**src/rtl/prog_updown_counter_if.sv**
```systemverilog
// Control and status bundle for prog_updown_counter: pin/register layer (master) to counter (slave).
interface prog_updown_counter_if #(
  parameter int unsigned WIDTH = 8,
  parameter int unsigned PRE_W = 8
);
  logic             start;
  logic             stop;
  logic             clear;
  logic             load;
  logic [WIDTH-1:0] load_val;
  logic             dir;
  logic             oneshot;
  logic [WIDTH-1:0] max_val;
  logic [PRE_W-1:0] prescale;
  logic [WIDTH-1:0] count;
  logic             running;
  logic             tc;
  logic             done;

  modport master (
    output start, stop, clear, load, load_val, dir, oneshot, max_val, prescale,
    input  count, running, tc, done
  );

  modport slave (
    input  start, stop, clear, load, load_val, dir, oneshot, max_val, prescale,
    output count, running, tc, done
  );
endinterface

```
**src/rtl/prog_updown_counter.sv**
```systemverilog
// Programmable up/down counter with prescaler, wrap limit and one-shot mode.
module prog_updown_counter #(
  parameter int unsigned WIDTH = 8,
  parameter int unsigned PRE_W = 8
) (
  input logic                   clk,
  input logic                   rst_n,
  prog_updown_counter_if.slave  bus
);

  localparam logic [1:0] StIdle = 2'd0;
  localparam logic [1:0] StRun  = 2'd1;
  localparam logic [1:0] StDone = 2'd2;

  logic [1:0]       state_q, state_d;
  logic [WIDTH-1:0] count_q, count_d;
  logic [PRE_W-1:0] pre_q, pre_d;
  logic             tc_q, tc_d;
  logic             tick;
  logic             wrap;

  assign tick = (state_q == StRun) && (pre_q >= bus.prescale);
  assign wrap = bus.dir ? (count_q >= bus.max_val) : (count_q == '0);

  always_comb begin
    state_d = state_q;
    count_d = count_q;
    pre_d   = pre_q;
    tc_d    = 1'b0;
    if (bus.clear) begin
      state_d = StIdle;
      count_d = '0;
      pre_d   = '0;
    end else if (bus.load) begin
      count_d = bus.load_val;
      pre_d   = '0;
      if (state_q == StDone) state_d = StIdle;
    end else if (bus.stop) begin
      state_d = StIdle;
      pre_d   = '0;
    end else if (bus.start && (state_q != StRun)) begin
      state_d = StRun;
      pre_d   = '0;
    end else if (state_q == StRun) begin
      if (tick) begin
        pre_d = '0;
        if (wrap) begin
          tc_d = 1'b1;
          // One-shot holds the terminal value instead of wrapping.
          if (bus.oneshot) state_d = StDone;
          else             count_d = bus.dir ? '0 : bus.max_val;
        end else begin
          count_d = bus.dir ? count_q + WIDTH'(1) : count_q - WIDTH'(1);
        end
      end else begin
        pre_d = pre_q + PRE_W'(1);
      end
    end
  end

  always_ff @(posedge clk) begin
    if (!rst_n) begin
      state_q <= StIdle;
      count_q <= '0;
      pre_q   <= '0;
      tc_q    <= 1'b0;
    end else begin
      state_q <= state_d;
      count_q <= count_d;
      pre_q   <= pre_d;
      tc_q    <= tc_d;
    end
  end

  assign bus.count   = count_q;
  assign bus.tc      = tc_q;
  assign bus.running = (state_q == StRun);
  assign bus.done    = (state_q == StDone);

endmodule

```
**src/flat_wrapper.sv**
```systemverilog
// flat-port wrapper written by rule: the top's interface ports become plain ports
module prog_updown_counter_flat 
#(
  parameter int unsigned WIDTH = 8,
  parameter int unsigned PRE_W = 8
)
  (clk, rst_n, bus_start, bus_stop, bus_clear, bus_load, bus_load_val, bus_dir, bus_oneshot, bus_max_val, bus_prescale, bus_count, bus_running, bus_tc, bus_done);
  prog_updown_counter_if #(.WIDTH(WIDTH), .PRE_W(PRE_W)) bus_i ();
  input logic clk;
  input logic rst_n;
  input wire logic [$bits(bus_i.start)-1:0] bus_start;
  input wire logic [$bits(bus_i.stop)-1:0] bus_stop;
  input wire logic [$bits(bus_i.clear)-1:0] bus_clear;
  input wire logic [$bits(bus_i.load)-1:0] bus_load;
  input wire logic [$bits(bus_i.load_val)-1:0] bus_load_val;
  input wire logic [$bits(bus_i.dir)-1:0] bus_dir;
  input wire logic [$bits(bus_i.oneshot)-1:0] bus_oneshot;
  input wire logic [$bits(bus_i.max_val)-1:0] bus_max_val;
  input wire logic [$bits(bus_i.prescale)-1:0] bus_prescale;
  output wire logic [$bits(bus_i.count)-1:0] bus_count;
  output wire logic [$bits(bus_i.running)-1:0] bus_running;
  output wire logic [$bits(bus_i.tc)-1:0] bus_tc;
  output wire logic [$bits(bus_i.done)-1:0] bus_done;
  assign bus_i.start = bus_start;
  assign bus_i.stop = bus_stop;
  assign bus_i.clear = bus_clear;
  assign bus_i.load = bus_load;
  assign bus_i.load_val = bus_load_val;
  assign bus_i.dir = bus_dir;
  assign bus_i.oneshot = bus_oneshot;
  assign bus_i.max_val = bus_max_val;
  assign bus_i.prescale = bus_prescale;
  assign bus_count = bus_i.count;
  assign bus_running = bus_i.running;
  assign bus_tc = bus_i.tc;
  assign bus_done = bus_i.done;
  prog_updown_counter #(.WIDTH(WIDTH), .PRE_W(PRE_W)) u_core (.clk(clk), .rst_n(rst_n), .bus(bus_i));
endmodule
```
**config.mk**
```make
export PLATFORM = asap7
export DESIGN_NAME = prog_updown_counter_flat
export DESIGN_NICKNAME = d
export VERILOG_FILES = /design/src/rtl/prog_updown_counter_if.sv /design/src/rtl/prog_updown_counter.sv /design/src/flat_wrapper.sv
export SDC_FILE = /design/constraint.sdc
export NUM_CORES = 1
export LEC_CHECK = 0
export BUFFER_PORTS_ARGS = -buffer_cell BUFx2_ASAP7_75t_R
export CAP_MARGIN = 25
export CORE_UTILIZATION = 50
export CORNER = BC
export CTS_CLUSTER_SIZE = 25
export DETAILED_ROUTE_END_ITERATION = 8
export PLACE_DENSITY = 0.75
export SYNTH_ARGS = -nofsm -noshare
export SYNTH_HDL_FRONTEND = slang
export SYNTH_SLANG_ARGS = --single-unit
```
**constraint.sdc**
```tcl
# times in ps, capacitances in fF
create_clock -name clk -period 240 [get_ports clk]
set_input_delay 24 -clock clk [delete_from_list [all_inputs] [get_ports clk]]
set_output_delay 24 -clock clk [all_outputs]
set_load 3 [all_outputs]
```
=== Yosys cells after proc, flatten, opt, wreduce, memory -nomap -nowiden ===
Index checks and enable logic that the tools add are counted.

* Flip-flop bits (word level): 19
* Bits of input ports: 32
* Output and inout port bits: 11

* $add $sub $neg: 3
* Magnitude comparators: 2
* Equal/unequal tests: 7
* Mux-type cells: 20
* Bitwise gates (word level): 3
* Reductions and logical operators: 14

{| class="wikitable"
|+ Operator list
! cell !! number
|-
| 2-to-1 mux 8 bit || 10
|-
| adder 8 x 1 -> 8 bit, second input constant || 2
|-
| greater-or-equal comparator 8 bit || 2
|-
| 2-to-1 mux 2 bit || 8
|-
| nonzero test 4 bit || 4
|-
| AND reduction 5 bit || 2
|-
| logical NOT 8 bit || 1
|-
| subtractor 8 x 1 -> 8 bit, second input constant || 1
|-
| OR reduction 7 bit || 1
|-
| != test 2 x 1 -> 1 bit, second input constant || 3
|-
| OR reduction 5 bit || 1
|-
| nonzero test 2 bit || 2
|-
| != test 3 bit, second input constant || 1
|-
| inverter 1 bit || 3
|-
| == test 2 x 1 -> 1 bit, second input constant || 1
|-
| == test 2 bit, second input constant || 1
|-
| logical AND 1 bit || 2
|-
| 2-to-1 mux 1 bit || 2
|-
| != test 2 bit, second input constant || 1
|-
| OR reduction 2 bit || 1
|}

=== Logic depth before layout (Yosys ltp) ===
Gate-level depths: netlist (run 1).

* Depth after elaboration: 8
* Gate-level depth with buffers: 8
* Gate-level depth less buffers: 7

=== Least setup slack after synthesis (run 1) ===
OpenSTA, ideal clock, no wires.

* Path type: register to register
* Start: register u_core.count_q[0], in the netlist u_core.bus.count[0]
* End: register u_core.count_q[4], in the netlist u_core.bus.count[4]
* Library setup time: 9.0 ps
* Arrival: 217.5 ps
* Data required time: 231.0 ps
* Setup slack: 13.5 ps
* Cell stages (with the launch flop): 8
* Path buffers: 1
* Period minus slack after synthesis: 226.5 ps
* Cell sequence: DFFHQNx1 > OA211x2 > OA222x2 > OR4x1 > AND3x1 > BUFx4f > AO32x1 > OA221x2

* Word-level cells in the longest chain between the ends: 8
* Elaborated cells on any way between the ends: 14
* Classes of those cells: add/sub (2); order compare (1); eq/ne (1); mux (8); reduce/logical (2)

{| class="wikitable"
|+ Ends and longest elaborated chain
! what !! line !! source
|-
| start: declaration || prog_updown_counter.sv:16 || <nowiki>logic [WIDTH-1:0] count_q, count_d;</nowiki>
|-
| start signal: assignment || prog_updown_counter.sv:69 || <nowiki>count_q <= count_d;</nowiki>
|-
| subtractor 8 x 1 -> 8 bit (tied with other cells) || prog_updown_counter.sv:53 || <nowiki>count_d = bus.dir ? count_q + WIDTH'(1) : count_q - WIDTH'(1);</nowiki>
|-
| 2-to-1 mux 8 bit or 2-to-1 mux 1 bit (tied branches) || prog_updown_counter.sv:53, prog_updown_counter.sv:23 ||
|-
| 2-to-1 mux 8 bit || prog_updown_counter.sv:47 || <nowiki>if (wrap) begin</nowiki>
|-
| 2-to-1 mux 8 bit || prog_updown_counter.sv:45 || <nowiki>if (tick) begin</nowiki>
|-
| 2-to-1 mux 8 bit || prog_updown_counter.sv:44 || <nowiki>end else if (state_q == StRun) begin</nowiki>
|-
| 2-to-1 mux 8 bit || prog_updown_counter.sv:41 || <nowiki>end else if (bus.start && (state_q != StRun)) begin</nowiki>
|-
| 2-to-1 mux 8 bit || prog_updown_counter.sv:38 || <nowiki>end else if (bus.stop) begin</nowiki>
|-
| 2-to-1 mux 8 bit || prog_updown_counter.sv:34 || <nowiki>end else if (bus.load) begin</nowiki>
|}

Parallel ways exist; a longest one is shown, timed or not. The select of a mux whose other input is x is not followed.
A chain may end at the register's enable or synchronous reset.

=== Worst setup path in the final report (run 1) ===
* Start: register u_core.count_q[7], in the netlist u_core.bus.count[7]
* End: register u_core.tc_q, in the netlist u_core.bus.tc

* Word-level cells in the longest chain between the ends: 3
* Elaborated cells on any way between the ends: 4
* Classes of those cells: order compare (1); mux (2); reduce/logical (1)

{| class="wikitable"
|+ Ends and longest elaborated chain
! what !! line !! source
|-
| greater-or-equal comparator 8 bit or logical NOT 8 bit (tied branches) || prog_updown_counter.sv:23 || <nowiki>assign wrap = bus.dir ? (count_q >= bus.max_val) : (count_q == '0);</nowiki>
|-
| 2-to-1 mux 1 bit * || prog_updown_counter.sv:23 ||
|-
| 2-to-1 mux 1 bit * || prog_updown_counter.sv:47 ||
|-
| end signal: assignment || prog_updown_counter.sv:71 || <nowiki>tc_q <= tc_d;</nowiki>
|-
| end: declaration || prog_updown_counter.sv:18 || <nowiki>logic tc_q, tc_d;</nowiki>
|}

Every way passes the cells marked *; elsewhere a longest branch is shown, timed or not.

==> results of run 1 <==
## worst max path at each step
stage                                           from                               end  cells after the start
floorplan           u_core.bus.count[0]$_SDFFE_PP0P_  u_core.bus.count[4]$_SDFFE_PP0P_                      7
global placement    u_core.bus.count[7]$_SDFFE_PP0P_  u_core.bus.count[4]$_SDFFE_PP0P_                      6
detailed placement  u_core.bus.count[7]$_SDFFE_PP0P_  u_core.bus.count[4]$_SDFFE_PP0P_                      6
CTS                 u_core.bus.count[7]$_SDFFE_PP0P_  u_core.bus.count[6]$_SDFFE_PP0P_                      7
global route        u_core.bus.count[7]$_SDFFE_PP0P_          u_core.bus.tc$_SDFF_PP0_                      7
finish              u_core.bus.count[7]$_SDFFE_PP0P_          u_core.bus.tc$_SDFF_PP0_                      7
## area by class of cell
type | count | area share, %
Multi-Input combinational cell | 148 | 58.61
Clock buffer | 4 | 1.495
Sequential cell | 19 | 18.33
Timing Repair Buffer | 56 | 14.18
Inverter | 16 | 2.364
Tap cell | 52 | 5.017
## power groups by stage
stage / Sequential (mW) / Clock, mW / Combinational (mW)
2_1_floorplan: 0.129 / 0 / 0.0849
3_3_place_gp: 0.130 / 0 / 0.106
3_5_place_dp: 0.130 / 0 / 0.106
4_1_cts: 0.125 / 0.0852 / 0.106
5_1_grt: 0.125 / 0.0893 / 0.110
6_report: 0.125 / 0.0846 / 0.107
## worst max-delay path, cell delays in order, from the launching register on
cell and delay (ps):
DFFHQNx1 58, AO22x2 30, OR3x1 25, OR4x1 32
AND3x1 21, BUFx3 21, NOR2x1 8, AND4x1 21
## registers in the layout (all words and copies together) (netlist names)
signal            flops
u_core.bus.count      8
u_core.bus.tc         1
u_core.pre_q          8
u_core.state_q        2
## logic make-up (layout without fill, tap and decap cells)
| kind of cell | count (synthesis) | count (layout) | share of synthesized area (%) |
|---|---|---|---|
| buf+inv | 28 | 76 | 8.596 |
| xor+xnor | 13 | 13 | 8.252 |
| simple gates | 69 | 69 | 26.53 |
| compound gates | 63 | 63 | 33.01 |
| fa+ha+maj | 3 | 3 | 1.834 |
| flops | 19 | 19 | 21.78 |
## metal layers
metal  vias to the layer above  part of all wire, %
M1                         825                    -
M4                          20                  8.9
M2                        1122                   42
M7                           -                    0
M3                         142                   46
M6                           0                    0
M5                           0                  3.2
## placed cells by master, fill, tap and decap left out, types with 8 or more instances in the layout
master	Yosys	layout
AND2x2	8	8
AND3x1	12	12
BUFx2	1	45
BUFx3	3	14
DFFHQNx1	19	19
INVx1	15	15
NAND2x1	10	10
OA21x2	18	18
XNOR2x2	10	10
==> out/metrics.cfg, run 1 <==
[worst_setup_path]
critPathMaxFanout=7
end_kind=register
required_ps=268
worst_ep_arrival_time_ps=251
r2r_start=u_core.bus.count[7]$_SDFFE_PP0P_
r2r-end=u_core.bus.tc$_SDFF_PP0_
start_kind=register
rr_worst_depth=7
setup.reg_to_reg.worst_slack_ps=17
path_class=register to register

[clock_tree]
cts-htree-levels=1
clock_path_buffers=2
clock_latency_ps=34
cts-hold-fix-buffers=0
cts_tree=done
cts_post_setup_buffers_inserted=0
cts-resized-gates=0
clkSinkCount=19
clockRootBuffer=BUFx2
path_clk_slew_ps=24
cts_made_buffers=3

[finish]
final_area_um2=30.22
nNetsFinal=277
fin_util_pct=60.86
stdcell_count=295
area_growth_pct=18.80
layout-drive-gt1-share_pct=53.50
multiInputGateArea_um2=17.71
insertedDiodeCount=0
seqCellArea_um2=5.540
fillCellCount=296

[floorplan]
die_area_um2=83.41
core_area_um2=49.66
rows=26
initial_core_util_pct=51.23
die_h_um=9.133
io_pins=43
die_x_um=9.133

[sta]
hold_viol_final=0
slew_violations=0
final.setup.tns_ps=0
min_period_over_period_pct=92.85
worst_pin_slew_ps=71.53
finalSetupViolations=0
rsz0062_at_grt=no
fmax_mhz=4488
fin_crit_ps=222.8
relSlewSlack_pct=77.65
timing.hold.ws_ps=10.15
finClkSkew_ps=3.091
setup_slack_ps=17.16

[yosys]
synth_area_leader_cell=DFFHQNx1
synth_warnings=1
syn_area_um2=25.44
synth_top_area_share_pct=21.78
synth.avg_cell_area_um2=0.1305
ys_ff_latch=19
synth_common_cells=DFFHQNx1, OA21x2, INVx1, AND3x1
yosysMostFrequentCell=DFFHQNx1
syn_nets=228
ys_seq_area_share_pct=21.78
synth.area.top_cells=DFFHQNx1, OA21x2, XNOR2x2
synth-async-reset-ratio_pct=0
postSynth.topFlopCell=DFFHQNx1
synthDistinctLibCells=43
netlist_instances=195

[pwr]
switchingPower_uw=93.79
p_seq_share_pct=39.5
powerDensity_mw_per_mm2=10460
swShare_pct=29.66
total_power_uw=316.2
leakage_nw=19.57
power_frac_comb_pct=33.7
internal_power_uw=222.4
ir_worst_vdd_v=0.003156
clock_power_share_pct=26.8

[grt]
gr-total-overflow=0
grt_pass1_wl_um=885
grt_pass1_vias=1922
grt_util_m3_pct=14.86
track_usage_pct=7.915
grt_use_m2_pct=19.11
grt_max_degree=15
gr-usage-m4_pct=2.682
grt-busiest-layer=M2

[min_path]
hold_path_end=u_core.bus.tc$_SDFF_PP0_
hold_depth=3
hp-class=input pin to register
holdCritStartpoint=bus_start

[run_status]
status=finished clean

[run]
max_cap_violations=0

[drt]
vias=2109
drt_pass1_iterations=3
post-route-drc-count=0
postRouteAntennaNets=0
wl_m3_um=249
drtIter0Drc=28
m2Wirelength_um=224
wl_per_cell_um=1.827
routed_wl_um=539
wl_m4_um=48
avgViaCountPerCell=7.149

[placement]
gp_congestion=0.5283
dpl.hpwl_um=448.8
io_buffers=42
preCtsSetupSlack_ps=15.99
dpl.cell_count=291
dpl_cell_area_um2=29.77

No activity file was read; power rests on OpenSTA's default activity.
==> run 2, diff against run 1 <==
--- a/config.mk
+++ b/config.mk
@@ -5,7 +5,7 @@
 export SDC_FILE = /design/constraint.sdc
 export NUM_CORES = 1
 export LEC_CHECK = 0
-export BUFFER_PORTS_ARGS = -buffer_cell BUFx2_ASAP7_75t_R
+export BUFFER_PORTS_ARGS = -buffer_cell BUFx3_ASAP7_75t_R
 export CAP_MARGIN = 25
 export CORE_UTILIZATION = 50
 export CORNER = BC
==> run 2 against run 1 <==
Design area up 0.92%. Via count down 0.43%. Sequential power about the same. Utilization is 0.56 points higher. Non-clock buffer count decreased by 2. First-iteration DRC count increased by 61%. Global-route usage down 0.15 points. Cell count is 0.68% lower. Power fell by 6.4%. Routed wire length up 0.19%. Critical path type unchanged.
==> out/metrics.cfg, run 2 (synthesis results as in run 1) <==
[finish]
area_growth_pct=19.89  ; was 18.80%
final_cell_mix=BUFx3, DFFHQNx1, OA21x2, INVx1, AND3x1  ; was BUFx2, DFFHQNx1, OA21x2, INVx1, BUFx3
insertedDiodeCount=0  ; unchanged
nNetsFinal=275  ; was 277
layout-drive-gt1-share_pct=53.11  ; was 53.50%
mostFrequentLayoutCell=BUFx3  ; was BUFx2

[worst_setup_path]
worst_ep_arrival_time_ps=257  ; was 251 ps
end_kind=register  ; unchanged
start_kind=register  ; unchanged
required_ps=266  ; was 268 ps
path_class=register to register  ; unchanged
critPathMaxFanout=8  ; was 7
rr_worst_depth=7  ; unchanged

[clock_tree]
cts-htree-levels=1  ; unchanged
clockRootBuffer=BUFx2  ; unchanged
clkSinkCount=19  ; unchanged
cts-hold-fix-buffers=0  ; unchanged
cts_made_buffers=3  ; unchanged
path_clk_slew_ps=25  ; was 24 ps
cts_post_setup_buffers_inserted=0  ; unchanged
clock_latency_ps=34  ; about the same
cts-resized-gates=0  ; unchanged
cts_tree=done  ; unchanged
clock_path_buffers=2  ; unchanged

[sta]
finClkSkew_ps=3.156  ; was 3.091 ps
final.setup.tns_ps=0  ; unchanged
hold_viol_final=0  ; unchanged
relSlewSlack_pct=78.49  ; was 77.65%
rsz0062_at_grt=no  ; unchanged
slew_violations=0  ; unchanged
worst_pin_slew_ps=68.83  ; was 71.53 ps
finalSetupViolations=0  ; unchanged
fin_crit_ps=230.8  ; was 222.8 ps
fmax_mhz=4333  ; was 4488 MHz
setup_slack_ps=9.203  ; was 17.16 ps
min_period_over_period_pct=96.17  ; was 92.85%

[placement]
gp_congestion=0.5280  ; was 0.5283
dpl.hpwl_um=442.9  ; was 448.8 um
preCtsSetupSlack_ps=10.75  ; was 15.99 ps
io_buffers=42  ; unchanged

[floorplan]
initial_core_util_pct=51.23  ; unchanged
core_area_um2=49.66  ; unchanged
rows=26  ; unchanged
die_h_um=9.133  ; unchanged
die_area_um2=83.41  ; unchanged
io_pins=43  ; unchanged
die_x_um=9.133  ; unchanged

[drt]
avgViaCountPerCell=7.167  ; was 7.149
postRouteAntennaNets=0  ; unchanged
drtIter0Drc=45  ; was 28
wl_per_cell_um=1.843  ; was 1.827 um
routed_wl_um=540  ; was 539 um
post-route-drc-count=0  ; unchanged
drt_pass1_iterations=4  ; was 3
vias=2100  ; was 2109

[pwr]
ir_worst_vdd_v=0.002530  ; was 0.003156 V
leakage_nw=20.17  ; was 19.57 nW
powerDensity_mw_per_mm2=9708  ; was 10460 mW/mm2

[min_path]
hp-class=input pin to register  ; unchanged
hold_depth=3  ; unchanged

[grt]
track_usage_pct=7.768  ; was 7.915%
grt_max_degree=15  ; unchanged
grt_pass1_vias=1923  ; was 1922
grt_pass1_wl_um=870  ; was 885 um
gr-total-overflow=0  ; unchanged

[run_status]
status=finished clean  ; unchanged

[run]
max_cap_violations=0  ; unchanged

run 2: worst paths after layout:
path	slack (ps)	to	startpoint
max	9	u_core.bus.tc$_SDFF_PP0_	u_core.bus.count[0]$_SDFFE_PP0P_
min	8	u_core.bus.tc$_SDFF_PP0_	bus_start
max reg2reg	9	u_core.bus.tc$_SDFF_PP0_	u_core.bus.count[0]$_SDFFE_PP0P_
min reg2reg	51	u_core.pre_q[3]$_SDFFE_PP0P_	u_core.pre_q[3]$_SDFFE_PP0P_
run 2: layer usage:
layer | vias to the layer above | global-route usage (%) | routed length (um)
M5 | 0 | 1.401 | 14
M2 | 1113 | 18.47 | 223
M6 | 0 | 0 | 0
M3 | 145 | 14.94 | 248
M7 | - | 0 | 0
M4 | 22 | 2.730 | 53
M1 | 820 | - | -
run 2: critical path: stages (launching register included):
cell      delay [ps]
DFFHQNx1          59
OA211x2           39
OA222x2           24
OR4x1             30
AND3x1            21
BUFx3             20
NOR2x1             8
AND4x1            21
run 2: layout make-up:
cell class / instances / area [um2]
well taps: 52 / 1.516
repair buffers: 54 / 4.724
clock buffers: 4 / 0.2916
multi-input cells: 148 / 17.71
flip-flops and latches: 19 / 5.540
fillers: 260 / 19.16
inverters: 16 / 0.7144
run 2: where the power goes:
group / internal [mW] / leakage (nW) / total (mW) / switching (mW)
Clock: 0.0223 / 0.174 / 0.0602 / 0.0378
Sequential: 0.121 / 3.12 / 0.126 / 0.00445
Combinational: 0.0603 / 16.9 / 0.110 / 0.0497
Total: 0.204 / 20.2 / 0.296 / 0.0920
run 2: metrics by stage:
step	hold slack [ps]	utilization, %	instance area [um2]	cells	total power, mW
after floorplan	32.59	-	25.44	195	0.2141
after global placement	45.94	60.83	30.21	289	0.2399
after detailed placement	45.86	60.83	30.21	289	0.2399
after CTS	7.445	61.42	30.50	293	0.2960
after global routing	7.507	61.42	30.50	293	0.3044
final	8.045	61.42	30.50	293	0.2961
==> run 3, diff against run 2 <==
==> constraint.sdc (replaced) <==
# times in ps, capacitances in fF
create_clock -name clk -period 230 [get_ports clk]
set_input_delay 23 -clock clk [delete_from_list [all_inputs] [get_ports clk]]
set_output_delay 23 -clock clk [all_outputs]
set_load 3 [all_outputs]
==> run 3 against run 2 <==
Clock skew is 0.42 ps lower. Design area is 2.0% higher. Sequential share of layout area is 0.31 points lower. Cell count is 1.7% higher. Die area stayed put. Routed wire length is 5.6% higher. Critical path depth stayed put. Critical path type unchanged. Sequential cell count stayed put. Power is 14% higher.
==> out/metrics.cfg, run 3 (synthesis results as in run 1) <==
[clock_tree]
cts-htree-levels=1  ; unchanged
clock_latency_ps=35  ; was 34 ps
path_clk_slew_ps=27  ; was 25 ps
clockRootBuffer=BUFx2  ; unchanged
cts_tree=done  ; unchanged
cts_post_setup_buffers_inserted=0  ; unchanged
clkSinkCount=19  ; unchanged
clock_path_buffers=2  ; unchanged
cts-hold-fix-buffers=0  ; unchanged
cts_made_buffers=3  ; unchanged

[pwr]
leakage_nw=21.09  ; was 20.17 nW
swShare_pct=29.72  ; was 31.07%
clock_power_share_pct=26.8  ; was 20.3%
switchingPower_uw=100.4  ; was 91.99 uW
ir_worst_vdd_v=0.003998  ; was 0.002530 V
internal_power_uw=237.5  ; was 204.1 uW
power_frac_comb_pct=34.3  ; was 37.2%
powerDensity_mw_per_mm2=10860  ; was 9708 mW/mm2
p_seq_share_pct=38.9  ; was 42.5%

[grt]
grt_pass1_vias=2055  ; was 1923
track_usage_pct=8.266  ; was 7.768%
grt_max_degree=15  ; unchanged
grt_pass1_wl_um=917  ; was 870 um
gr-total-overflow=0  ; unchanged

[finish]
area_growth_pct=22.29  ; was 19.89%
final_area_um2=31.11  ; was 30.50 um2
mostFrequentLayoutCell=BUFx3  ; unchanged
nNetsFinal=280  ; was 275
insertedDiodeCount=0  ; unchanged
final_cell_mix=BUFx3, OA21x2, DFFHQNx1, INVx1, AND3x1  ; was BUFx3, DFFHQNx1, OA21x2, INVx1, AND3x1
layout-drive-gt1-share_pct=54.47  ; was 53.11%
fin_util_pct=62.65  ; was 61.42%

[floorplan]
rows=26  ; unchanged
initial_core_util_pct=51.23  ; unchanged
core_area_um2=49.66  ; unchanged
die_area_um2=83.41  ; unchanged
die_x_um=9.133  ; unchanged
io_pins=43  ; unchanged
die_h_um=9.133  ; unchanged

[sta]
fin_crit_ps=224.6  ; was 230.8 ps
fmax_mhz=4452  ; was 4333 MHz
finClkSkew_ps=2.740  ; was 3.156 ps
slew_violations=0  ; unchanged
relSlewSlack_pct=77.39  ; was 78.49%
worst_pin_slew_ps=72.35  ; was 68.83 ps
hold_viol_final=0  ; unchanged
rsz0062_at_grt=no  ; unchanged
min_period_over_period_pct=97.67  ; was 96.17%
finalSetupViolations=0  ; unchanged

[run]
max_cap_violations=0  ; unchanged

[drt]
wl_per_cell_um=1.913  ; was 1.843 um
routed_wl_um=570  ; was 540 um
post-route-drc-count=0  ; unchanged
drt_pass1_iterations=3  ; was 4
vias=2154  ; was 2100
avgViaCountPerCell=7.228  ; was 7.167
drtIter0Drc=42  ; was 45
postRouteAntennaNets=0  ; unchanged

[worst_setup_path]
worst_ep_arrival_time_ps=252  ; was 257 ps
end_kind=register  ; unchanged
start_kind=register  ; unchanged
path_class=register to register  ; unchanged
critPathMaxFanout=8  ; unchanged
required_ps=257  ; was 266 ps

[placement]
io_buffers=42  ; unchanged
dpl.hpwl_um=474.4  ; was 442.9 um
gp_congestion=0.5475  ; was 0.5280
dpl_cell_area_um2=30.65  ; was 30.21 um2

[run_status]
status=finished clean  ; unchanged

[min_path]
hp-class=input pin to register  ; unchanged

run 3: cell count changes in the layout (fill, tap and decap cells not counted), sizes merged:
cell  previous run  this run
BUF             58        63
run 3: layout make-up:
type / instances / area (um2)
Sequential cell: 19 / 5.555
Clock buffer: 4 / 0.4520
Tap cell: 52 / 1.516
Inverter: 16 / 0.7144
Multi-Input combinational cell: 148 / 17.71
Timing Repair Buffer: 59 / 5.161
Fill cell: 279 / 18.55
run 3: critical path, cell delays in order (launching register included):
cell and delay (ps):
DFFHQNx2 58, OA211x2 35, OA222x2 24, OR4x1 30, AND3x1 21, BUFx3 20, NOR2x1 8, AND4x1 21
run 3: power by group through the flow:
| stage | clock, mW | combinational, mW | sequential (mW) |
|---|---|---|---|
| 2_1_floorplan | 0 | 0.0886 | 0.135 |
| 3_3_place_gp | 0 | 0.115 | 0.136 |
| 3_5_place_dp | 0 | 0.115 | 0.136 |
| 4_1_cts | 0.0914 | 0.115 | 0.131 |
| 5_1_grt | 0.0942 | 0.120 | 0.132 |
| 6_report | 0.0906 | 0.116 | 0.131 |
run 3: repair_timing:
item                                    in CTS  in global routing
endpoints found under the hold margin        0                  0
endpoints found under the setup margin       0                  4
gates resized for setup                      0                  1
run 3: per-stage QoR:
step	worst slack (ps)	TNS [ps]	hold WS [ps]	instances	power [mW]
CTS	2.009	0	4.652	298	0.3380
floorplan	3.539	0	31.59	195	0.2234
detailed placement	-0.09315	-0.09315	45.01	294	0.2513
global route	1.294	0	4.612	298	0.3453
global placement	2.034	0	45.05	294	0.2511
finish	5.365	0	5.370	298	0.3379
run 3: routing by layer:
layer  vias up  GRT usage [%]  wire length, um
M3         156          14.90              253
M7           -              0                0
M4          25          3.448               58
M6           0              0                0
M1         831              -                -
M2        1142          19.50              237
M5           0          2.452               20
run 3: final timing paths:
check	start	end	slack, ps	cells past startpoint
hold reg to reg	u_core.pre_q[3]$_SDFFE_PP0P_	u_core.pre_q[3]$_SDFFE_PP0P_	54	2
setup reg to reg	u_core.bus.count[0]$_SDFFE_PP0P_	u_core.bus.tc$_SDFF_PP0_	5	7
hold / removal	bus_start	u_core.bus.tc$_SDFF_PP0_	5	3
setup / recovery	u_core.bus.count[0]$_SDFFE_PP0P_	u_core.bus.tc$_SDFF_PP0_	5	7
